--- src/rtl/datamem_arbiter.sv ---
// Two-port arbiter and access sequencer for the single-ported datamem word RAM.
// Define DATAMEM_ARB_RR_EN for round-robin arbitration; fixed A-priority otherwise.
module datamem_arbiter #(
    parameter int unsigned ADDR_W = 32,
    parameter int unsigned DATA_W = 32
) (
    input  logic              clock,
    input  logic              reset_n,
    input  logic              a_req,
    input  logic              a_we,
    input  logic [ADDR_W-1:0] a_addr,
    input  logic [DATA_W-1:0] a_wdata,
    output logic              a_ack,
    output logic              a_err,
    output logic [DATA_W-1:0] a_rdata,
    input  logic              b_req,
    input  logic              b_we,
    input  logic [ADDR_W-1:0] b_addr,
    input  logic [DATA_W-1:0] b_wdata,
    output logic              b_ack,
    output logic              b_err,
    output logic [DATA_W-1:0] b_rdata,
    output logic [ADDR_W-1:0] mem_address,
    output logic [DATA_W-1:0] mem_writeData,
    output logic              mem_memWrite,
    output logic              mem_memRead,
    input  logic [DATA_W-1:0] mem_readData,
    output logic [1:0]        grant
);

    typedef enum logic [1:0] {StIdle, StAccess, StResp} state_e;

    state_e            state_q, state_d;
    logic [1:0]        grant_q, grant_d;
    logic [ADDR_W-1:0] mem_address_q, mem_address_d;
    logic [DATA_W-1:0] mem_write_data_q, mem_write_data_d;
    logic              mem_write_q, mem_write_d;
    logic              mem_read_q, mem_read_d;
    logic              a_ack_q, a_ack_d, a_err_q, a_err_d;
    logic              b_ack_q, b_ack_d, b_err_q, b_err_d;
    logic [DATA_W-1:0] a_rdata_q, a_rdata_d, b_rdata_q, b_rdata_d;

    logic              sel_a;
    logic              req_we;
    logic [ADDR_W-1:0] req_addr;
    logic [DATA_W-1:0] req_wdata;
    logic              req_aligned;
    logic [DATA_W-1:0] cap_data;

`ifdef DATAMEM_ARB_RR_EN
    logic last_q, last_d;  // 1 = B won the most recent arbitration

    always_comb sel_a = a_req & (~b_req | last_q);
`else
    always_comb sel_a = a_req;
`endif

    always_comb begin
        req_we      = sel_a ? a_we    : b_we;
        req_addr    = sel_a ? a_addr  : b_addr;
        req_wdata   = sel_a ? a_wdata : b_wdata;
        req_aligned = (req_addr[1:0] == 2'b00);
        // memRead is only high for aligned loads, so stores/misaligned capture 0
        cap_data    = mem_read_q ? mem_readData : '0;
    end

    always_comb begin
        state_d          = state_q;
        grant_d          = grant_q;
        mem_address_d    = '0;
        mem_write_data_d = '0;
        mem_write_d      = 1'b0;
        mem_read_d       = 1'b0;
        a_ack_d          = 1'b0;
        a_err_d          = 1'b0;
        b_ack_d          = 1'b0;
        b_err_d          = 1'b0;
        a_rdata_d        = a_rdata_q;
        b_rdata_d        = b_rdata_q;
`ifdef DATAMEM_ARB_RR_EN
        last_d           = last_q;
`endif
        unique case (state_q)
            StIdle: begin
                if (a_req || b_req) begin
                    state_d          = StAccess;
                    grant_d          = {~sel_a, sel_a};
                    mem_address_d    = req_addr;
                    mem_write_data_d = req_wdata;
                    mem_write_d      = req_we & req_aligned;
                    mem_read_d       = ~req_we & req_aligned;
`ifdef DATAMEM_ARB_RR_EN
                    last_d           = ~sel_a;
`endif
                end
            end
            StAccess: begin
                state_d = StResp;
                if (grant_q[0]) begin
                    a_ack_d   = 1'b1;
                    a_err_d   = |mem_address_q[1:0];
                    a_rdata_d = cap_data;
                end else begin
                    b_ack_d   = 1'b1;
                    b_err_d   = |mem_address_q[1:0];
                    b_rdata_d = cap_data;
                end
            end
            StResp: begin
                state_d = StIdle;
                grant_d = '0;
            end
            default: begin
                state_d = StIdle;
                grant_d = '0;
            end
        endcase
    end

    always_ff @(posedge clock or negedge reset_n) begin
        if (!reset_n) begin
            state_q          <= StIdle;
            grant_q          <= '0;
            mem_address_q    <= '0;
            mem_write_data_q <= '0;
            mem_write_q      <= 1'b0;
            mem_read_q       <= 1'b0;
            a_ack_q          <= 1'b0;
            a_err_q          <= 1'b0;
            b_ack_q          <= 1'b0;
            b_err_q          <= 1'b0;
            a_rdata_q        <= '0;
            b_rdata_q        <= '0;
`ifdef DATAMEM_ARB_RR_EN
            last_q           <= 1'b1;
`endif
        end else begin
            state_q          <= state_d;
            grant_q          <= grant_d;
            mem_address_q    <= mem_address_d;
            mem_write_data_q <= mem_write_data_d;
            mem_write_q      <= mem_write_d;
            mem_read_q       <= mem_read_d;
            a_ack_q          <= a_ack_d;
            a_err_q          <= a_err_d;
            b_ack_q          <= b_ack_d;
            b_err_q          <= b_err_d;
            a_rdata_q        <= a_rdata_d;
            b_rdata_q        <= b_rdata_d;
`ifdef DATAMEM_ARB_RR_EN
            last_q           <= last_d;
`endif
        end
    end

    assign grant         = grant_q;
    assign mem_address   = mem_address_q;
    assign mem_writeData = mem_write_data_q;
    assign mem_memWrite  = mem_write_q;
    assign mem_memRead   = mem_read_q;
    assign a_ack         = a_ack_q;
    assign a_err         = a_err_q;
    assign a_rdata       = a_rdata_q;
    assign b_ack         = b_ack_q;
    assign b_err         = b_err_q;
    assign b_rdata       = b_rdata_q;

endmodule

--- config.mk ---
export PLATFORM = ihp-sg13g2
export DESIGN_NAME = datamem_arbiter
export DESIGN_NICKNAME = d
export VERILOG_FILES = /design/src/rtl/datamem_arbiter.sv
export SDC_FILE = /design/constraint.sdc
export NUM_CORES = 1
export LEC_CHECK = 0
export ABC_AREA = 1
export BUFFER_PORTS_ARGS = -buffer_cell sg13g2_buf_1
export CORE_UTILIZATION = 45
export DETAILED_ROUTE_END_ITERATION = 8
export MAX_ROUTING_LAYER = Metal4
export PLACE_DENSITY = 0.79
export SKIP_CTS_REPAIR_TIMING = 1
export SYNTH_ARGS = -nofsm -noshare
export SYNTH_HDL_FRONTEND = slang
export SYNTH_SLANG_ARGS = --single-unit
--- constraint.sdc ---
create_clock -name clock -period 1.18 [get_ports clock]
set_clock_uncertainty 0.2 [all_clocks]
set_input_delay 0.059 -clock clock [delete_from_list [all_inputs] [get_ports clock]]
set_output_delay 0.059 -clock clock [all_outputs]
set_load 0.005 [all_outputs]
==> results.json, run 1 <==
{
  "status": "finished, violations left",
  "violations": "max-fanout violations, negative setup slack",
  "firstDrtPassIters": 5,
  "tap-cell-count": 0,
  "die_h_um": 185.5,
  "initial_core_util_pct": 46.14,
  "fin_ws_ps": -101.6,
  "antenna_found_initial": 0,
  "cts_max_level": 5,
  "grt_pass1_wl_um": 38060,
  "dp_hpwl_um": 20940,
  "place.gp.congestion": 0.7981,
  "route.detailed.drc": 0,
  "layout_min_cycle_time_ps": 1282,
  "p_int_mw": 14.53,
  "synth_flop_cell": "dfrbpq_1",
  "fill_cells": 680,
  "path_max_fanout": 8,
  "vias_per_cell": 6.008,
  "synth_top_area_share_pct": 66.37,
  "ys_warn_count": 1,
  "cts.clk_slew.worst_paths_ps": 30,
  "ys_seq_area_share_pct": 66.37,
  "synth_cells": 565,
  "drive_gt1_share_pct": 8.205,
  "grt_pass1_vias": 5432,
  "coreArea_mm2": 0.02208,
  "syn_nets": 731,
  "dieArea_mm2": 0.03439,
  "tritoncts": "done",
  "antenna_cells_inserted": 0,
  "synth_area_leaders": "dfrbpq_1, nand2_1, a21oi_1, o21ai_1, nor2_1",
  "synth_common_cells": "nand2_1, dfrbpq_1, a21oi_1, nor2_1, o21ai_1",
  "drv_slew": 0,
  "drt-total-wl_um": 39600,
  "pwr-share-seq_pct": 48.7,
  "pre_cts_slack_ps": 43.74,
  "synth_mux_area_share_pct": 0,
  "num-nets-final": 1328,
  "ys_seq_elements": 138,
  "ant_nets": 0,
  "grt-ovfl-total": 0,
  "ios": 302,
  "die_x_um": 185.5,
  "min_path_type": "in -> reg",
  "synth_area_leader_cell": "dfrbpq_1",
  "drt_iter0_markers": 682,
  "hold_violations": 0,
  "p_switching_mw": 4.455,
  "crit_path_start_kind": "primary input",
  "fin_crit_sh_pct": 108.6,
  "slew_headroom_pct": 89.74,
  "switching_share_pct": 23.46,
  "clock-root-buffer": "buf_8",
  "ir_drop_mv": 23.23,
  "tightestPinTransition_ps": 257.3,
  "grt_use_total_pct": 13.52,
  "syn_area_per_cell_um2": 18.03,
  "synth_compound_area_share_pct": 11.58,
  "syn_area_mm2": 0.01019,
  "worstSetupPathType": "in -> reg",
  "clock-sinks": 138,
  "clkPwrFrac_pct": 30.6,
  "rows": 39,
  "final.setup.tns_ps": -2039,
  "cp-startpoint": "a_req",
  "r2r_end": "mem_writeData[22]$_DFF_PN0_",
  "synth.distinct_cells": 16,
  "wl_per_cell_um": 33.84,
  "numCtsBuffers": 49,
  "setup.worst_path.end": "mem_writeData[22]$_DFF_PN0_",
  "critPathCaptureType": "register",
  "p_comb_share_pct": 20.7,
  "r2r_cells": 6,
  "finalSetupViolCount": 42,
  "arrival_ps": 1300,
  "fmax_mhz": 780.3,
  "worstPathRequired_ps": 1190,
  "yosys.area_share.simple_pct": 17.67,
  "vias": 7029,
  "p_leak_nw": 491.6,
  "synth_comb_area_leader": "simple AND/OR/NAND/NOR gates",
  "portBuffers": 301,
  "r2r-start": "state_q[1]$_DFFE_PN0P_",
  "clkLatencyLatePin_ps": 360,
  "power_per_cell_area_mw_per_mm2": 1079,
  "clk_path_buf_depth": 3,
  "reg2reg_slack_ps": -20,
  "drv_cap": 0,
  "synth_xor_xnor_area_share_pct": 0,
  "grt_max_degree": 17,
  "yosysMostFrequentCell": "nand2_1",
  "syn_to_final_growth_pct": 72.69,
  "drv_fanout": 1
}
[critical path, stage by stage]
cell,delay [ps]
buf_1,130
inv_2,80
dlygate4sd3_1,390
nand2_1,90
nand2_2,100
buf_4,110
buf_4,90
buf_2,120
a21oi_1,130
[power groups by stage]
stage / combinational [mW] / clock [mW] / sequential, mW
after floorplan: 1.33 / 0 / 9.19
after global placement: 3.13 / 0 / 9.19
after detailed placement: 3.23 / 0 / 9.22
after CTS: 3.25 / 5.75 / 9.19
after global routing: 4.28 / 6.06 / 9.36
final: 3.93 / 5.81 / 9.25
[cells by family (layout without fill, tap and decap cells)]
| logic type | count (synthesis) | in the layout |
|---|---|---|
| simple gates | 244 | 244 |
| flops | 138 | 138 |
| compound gates | 130 | 130 |
| buf+inv | 53 | 658 |
[layout by cell type, fill, tap and decap left out, types with 3 or more instances in the layout]
master / instances
buf_2: 19
nor2_1: 34
o21ai_1: 33
nand2_1: 202
buf_8: 43
dfrbpq_1: 135
buf_16: 16
dfrbpq_2: 3
buf_1: 360
buf_4: 8
dlygate4sd3_1: 188
inv_1: 22
a21oi_1: 97
[worst min-delay path by stage]
stage | to | cells after the start | slack, ps | from
6_report | mem_address[21]$_DFF_PN0_ | 5 | 20 | a_req
3_3_place_gp | mem_address[16]$_DFF_PN0_ | 3 | 30 | b_addr[16]
3_5_place_dp | mem_writeData[2]$_DFF_PN0_ | 3 | 30 | b_wdata[2]
5_1_grt | mem_address[21]$_DFF_PN0_ | 5 | 40 | a_req
4_1_cts | mem_writeData[29]$_DFF_PN0_ | 3 | -350 | b_wdata[29]
2_1_floorplan | a_ack$_DFF_PN0_ | 0 | -40 | reset_n
[stage by stage]
step	power [mW]	std cells	utilization, %	area (µm²)	hold slack [ps]
after floorplan	10.52	565	-	10190	-43.99
after global placement	12.33	918	58.39	12890	28.55
after detailed placement	12.46	918	58.39	12890	29.45
after CTS	18.19	977	65.45	14450	-350.9
after global routing	19.70	1170	79.68	17590	38.17
final	18.99	1170	79.68	17590	24.28
[sequential cells by signal (all words and copies together), names as in the netlist]
register       count
grant              2
a_err              1
mem_memWrite       1
mem_writeData     32
b_err              1
a_ack              1
b_ack              1
mem_address       32
b_rdata           32
mem_memRead        1
state_q            2
a_rdata           32
[cell type report]
| class | instances | area, µm² | area share, % |
|---|---|---|---|
| flip-flops and latches | 138 | 6766 | 38.46 |
| inverters | 14 | 79.83 | 0.4538 |
| clock inverters | 10 | 54.43 | 0.3094 |
| repair buffers | 585 | 6207 | 35.29 |
| clock buffers | 49 | 1504 | 8.551 |
| multi-input cells | 374 | 2979 | 16.94 |
[routing by layer]
metal / routed length, µm / global-route usage (%)
Metal2: 19260 / 23.21
Metal3: 16130 / 16.46
Metal4: 4207 / 0.06527
Metal5: 0 / -
(Power assumes the default switching activity.)
==> run 2: changes to the inputs <==
Settings changed: MAX_ROUTING_LAYER Metal4 to unset.
==> results.json, run 2 (synthesis results as in run 1) <==
{
  "antenna_cells_inserted": 0,
  "grt_pass1_vias": 5388,
  "critical_path.slowest_cell": "dlygate4sd3_1",
  "r2r_end": "mem_writeData[15]$_DFF_PN0_",
  "worstSetupPathType": "in -> reg",
  "ant_nets": 0,
  "ios": 302,
  "cp-startpoint": "a_addr[0]",
  "path_max_fanout": 2,
  "power_per_cell_area_mw_per_mm2": 1080,
  "p_leak_nw": 490.5,
  "num-nets-final": 1324,
  "clock-sinks": 138,
  "hold_violations": 0,
  "grt-ovfl-total": 0,
  "dp_hpwl_um": 20940,
  "layout_min_cycle_time_ps": 1340,
  "numCtsBuffers": 49,
  "drv_cap": 0,
  "min_path_type": "in -> reg",
  "final_cell_mix": "buf_1, nand2_1, dlygate4sd3_1",
  "r2r_cells": 5,
  "critPathCaptureType": "register",
  "clkLatencyLatePin_ps": 360,
  "coreArea_mm2": 0.02208,
  "dieArea_mm2": 0.03439,
  "violations": "max-fanout violations, negative setup slack",
  "firstDrtPassIters": 5,
  "grt_use_total_pct": 9.778,
  "grt_pass1_wl_um": 38070,
  "setup.worst_path.end": "mem_memRead$_DFF_PN0_",
  "vias": 6880,
  "antenna_found_initial": 0,
  "initial_core_util_pct": 46.14,
  "cp.depth": 8,
  "path_buf_inv": 4,
  "cts.clk_slew.worst_paths_ps": 30,
  "fin_crit_sh_pct": 113.6,
  "tap-cell-count": 0,
  "tritoncts": "done",
  "die_h_um": 185.5,
  "instances_no_fill": 1166,
  "route.detailed.drc": 0,
  "rows": 39,
  "arrival_ps": 1360,
  "place.gp.congestion": 0.6317,
  "reg2reg_slack_ps": 0,
  "r2r-start": "state_q[1]$_DFFE_PN0P_",
  "die_x_um": 185.5,
  "clock-root-buffer": "buf_8",
  "drv_fanout": 1,
  "tightestPinTransition_ps": 251.3,
  "status": "finished, violations left",
  "vias_per_cell": 5.901,
  "final.setup.tns_ps": -355.0,
  "drive_gt1_share_pct": 8.148,
  "cts_max_level": 5,
  "final_common_cell": "buf_1",
  "ir_drop_mv": 21.73,
  "worstPathRequired_ps": 1200,
  "fmax_mhz": 746.1,
  "drv_slew": 0,
  "finalSetupViolCount": 5,
  "drt-total-wl_um": 39110,
  "power_mw": 18.95,
  "dp_cells": 918,
  "clk_path_buf_depth": 3,
  "path_cells": "dlygate4sd3_1, buf_1, inv_1, nand2_1, nand2_1, dlygate4sd3_1, nand2_1, nor3_1",
  "hp-start": "a_req",
  "wl_per_cell_um": 33.54,
  "drt_iter0_markers": 717,
  "critical_path.top_delay_family": "buffers and inverters",
  "syn_to_final_growth_pct": 72.34,
  "grt_max_degree": 17,
  "fill_cells": 692,
  "slew_headroom_pct": 89.98,
  "cp_slowest_stage_delay_ps": 420,
  "cpMostUsedCell": "nand2_1",
  "crit_path_start_kind": "primary input",
  "portBuffers": 301,
  "fin_ws_ps": -160.3
}
==> run 2: cell type report <==
cell class,count,area [µm²],area share [%]
clock buffers,49,1504,8.568
clock inverters,10,54.43,0.3101
inverters,14,79.83,0.4548
multi-input cells,374,2979,16.97
flip-flops and latches,138,6766,38.54
repair buffers,581,6171,35.15
==> run 2: routing by layer <==
layer | track usage, % | up-vias | wire, µm
Metal5 | 0 | - | 133
Metal4 | 0.06527 | 14 | 3905
Metal3 | 16.51 | 483 | 16020
Metal2 | 23.16 | 3251 | 19050
Metal1 | - | 3132 | -
==> run 2: worst min path at each step <==
stage | end | depth (start not counted)
floorplan | a_ack$_DFF_PN0_ | 0
global placement | mem_address[16]$_DFF_PN0_ | 3
detailed placement | mem_writeData[2]$_DFF_PN0_ | 3
CTS | mem_writeData[29]$_DFF_PN0_ | 3
global route | grant[1]$_DFFE_PN0P_ | 6
finish | grant[0]$_DFFE_PN0P_ | 6
==> run 2: where the power goes <==
| group | internal [mW] | switching (mW) |
|---|---|---|
| combinational | 1.76 | 2.10 |
| clock | 4.04 | 1.81 |
| sequential | 8.71 | 0.544 |
==> run 2: worst register-to-register path, stage delays in order (launching register included) <==
cell	delay [ps]
dfrbpq_2	200
nor2_2	90
nand2_2	140
buf_8	120
buf_1	150
a21oi_1	150
==> run 2: per-stage QoR <==
stage          setup slack [ps]  instance area [µm²]  util (%)  hold WS [ps]
3_5_place_dp              43.74                12890     58.39         29.45
3_3_place_gp              90.22                12890     58.39         28.55
6_report                 -160.3                17550     79.51         18.78
4_1_cts                  -45.97                14450     65.45        -350.9
5_1_grt                  -144.5                17550     79.51         11.74
2_1_floorplan             225.6                10190         -        -43.99
==> run 3: changes to the inputs <==
Settings changed: CORE_MARGIN set to 22.
==> results.json, run 3 (synthesis results as in run 1) <==
{
  "dr_wl_metal4_um": 4753,
  "final_common_cell": "buf_1",
  "antenna_found_initial": 0,
  "grt_pass1_vias": 5478,
  "r2r_end": "mem_address[15]$_DFF_PN0_",
  "clock-root-buffer": "buf_8",
  "cp-startpoint": "a_addr[1]",
  "cts.clk_slew.worst_paths_ps": 20,
  "clock-sinks": 138,
  "syn_to_final_growth_pct": 73.64,
  "violations": "negative hold slack, max-fanout violations, negative setup slack",
  "fin_crit_sh_pct": 112.6,
  "vias_per_cell": 6.154,
  "layout_min_cycle_time_ps": 1329,
  "initial_core_util_pct": 45.99,
  "power_mw": 19.06,
  "dp_hpwl_um": 22650,
  "firstDrtPassIters": 5,
  "hold_violations": 8,
  "drv_cap": 0,
  "cts_max_level": 5,
  "portBuffers": 301,
  "top_layer": "Metal5",
  "dr_wl_metal3_um": 17770,
  "worst_hold_slack_ps": -322.8,
  "final_cell_mix": "buf_1, nand2_1, dlygate4sd3_1",
  "dp_cells": 922,
  "ios": 302,
  "clkLatencyLatePin_ps": 360,
  "critPathCaptureType": "register",
  "drv_slew": 0,
  "ir_drop_mv": 14.62,
  "setup.worst_path.end": "mem_memRead$_DFF_PN0_",
  "tritoncts": "done",
  "power_per_cell_area_mw_per_mm2": 1078,
  "slew_headroom_pct": 91.33,
  "tightestPinTransition_ps": 217.4,
  "grt-ovfl-total": 0,
  "route.detailed.drc": 0,
  "fin_ws_ps": -148.7,
  "r2r_cells": 5,
  "die_x_um": 194.5,
  "rows": 39,
  "min_path_type": "in -> reg",
  "drt_iter0_markers": 801,
  "drt-total-wl_um": 42600,
  "dieArea_mm2": 0.03781,
  "tap-cell-count": 0,
  "wl_metal2_um": 19830,
  "reg2reg_slack_ps": 0,
  "fill_cells": 698,
  "finalSetupViolCount": 4,
  "grt_max_degree": 17,
  "pre_cts_slack_ps": 26.13,
  "place.gp.congestion": 0.6511,
  "numCtsBuffers": 49,
  "ant_nets": 0,
  "coreArea_mm2": 0.02215,
  "num-nets-final": 1336,
  "status": "finished, violations left",
  "regArea_mm2": 0.006764,
  "fmax_mhz": 752.6,
  "vias": 7250,
  "drv_fanout": 1,
  "antenna_cells_inserted": 0,
  "crit_path_start_kind": "primary input",
  "wl_per_cell_um": 36.17,
  "grt_pass1_wl_um": 41260,
  "p_leak_nw": 488.7,
  "r2r-start": "state_q[0]$_DFFE_PN0P_",
  "path_max_fanout": 2,
  "grt_use_total_pct": 9.739,
  "clk_path_buf_depth": 3,
  "worstPathRequired_ps": 1190,
  "die_h_um": 194.5,
  "instances_no_fill": 1178,
  "worstSetupPathType": "in -> reg",
  "arrival_ps": 1340,
  "multi_input_area_mm2": 0.002979,
  "drive_gt1_share_pct": 8.234
}
==> run 3: worst max-delay path: stages <==
cell and delay (ps):
dlygate4sd3_1 370, buf_1 90, inv_1 70, nand2_1 50
nand2_1 60, dlygate4sd3_1 400, nand2_1 100, nor3_1 140
==> run 3: worst min-delay path by stage <==
stage / from / endpoint / slack (ps) / cells past startpoint
2_1_floorplan: reset_n / a_ack$_DFF_PN0_ / -40 / 0
6_report: b_wdata[10] / mem_writeData[10]$_DFF_PN0_ / -320 / 3
4_1_cts: b_wdata[3] / mem_writeData[3]$_DFF_PN0_ / -350 / 3
3_3_place_gp: b_addr[31] / mem_address[31]$_DFF_PN0_ / 30 / 3
3_5_place_dp: b_addr[8] / mem_address[8]$_DFF_PN0_ / 30 / 3
5_1_grt: a_wdata[13] / mem_writeData[13]$_DFF_PN0_ / -300 / 3
==> run 3: layout make-up <==
class                           instances  area share [%]
Timing Repair Buffer                  593           35.65
Sequential cell                       138           38.24
Multi-Input combinational cell        374           16.84
Clock buffer                           49           8.504
Inverter                               14          0.4514
Clock inverter                         10          0.3078
==> run 3: routing by layer <==
layer,track usage (%),vias to the layer above
Metal1,-,3154
Metal2,22.21,3455
Metal3,17.15,616
Metal4,0.1049,25
Metal5,0,-
==> run 3: stage by stage <==
step | hold slack [ps] | util (%) | instance area, µm² | setup TNS [ps]
floorplan | -43.99 | - | 10190 | 0
global placement | 29.02 | 58.17 | 12880 | 0
detailed placement | 31.77 | 58.20 | 12890 | 0
CTS | -347.8 | 65.24 | 14450 | -82.05
global route | -303.2 | 79.86 | 17690 | -969.7
finish | -322.8 | 79.86 | 17690 | -344.5
==> run 3: report_power, final <==
part	total, mW	switching (mW)	internal [mW]
clock network	5.83	1.79	4.04
registers	9.25	0.549	8.70
logic	3.98	2.22	1.76
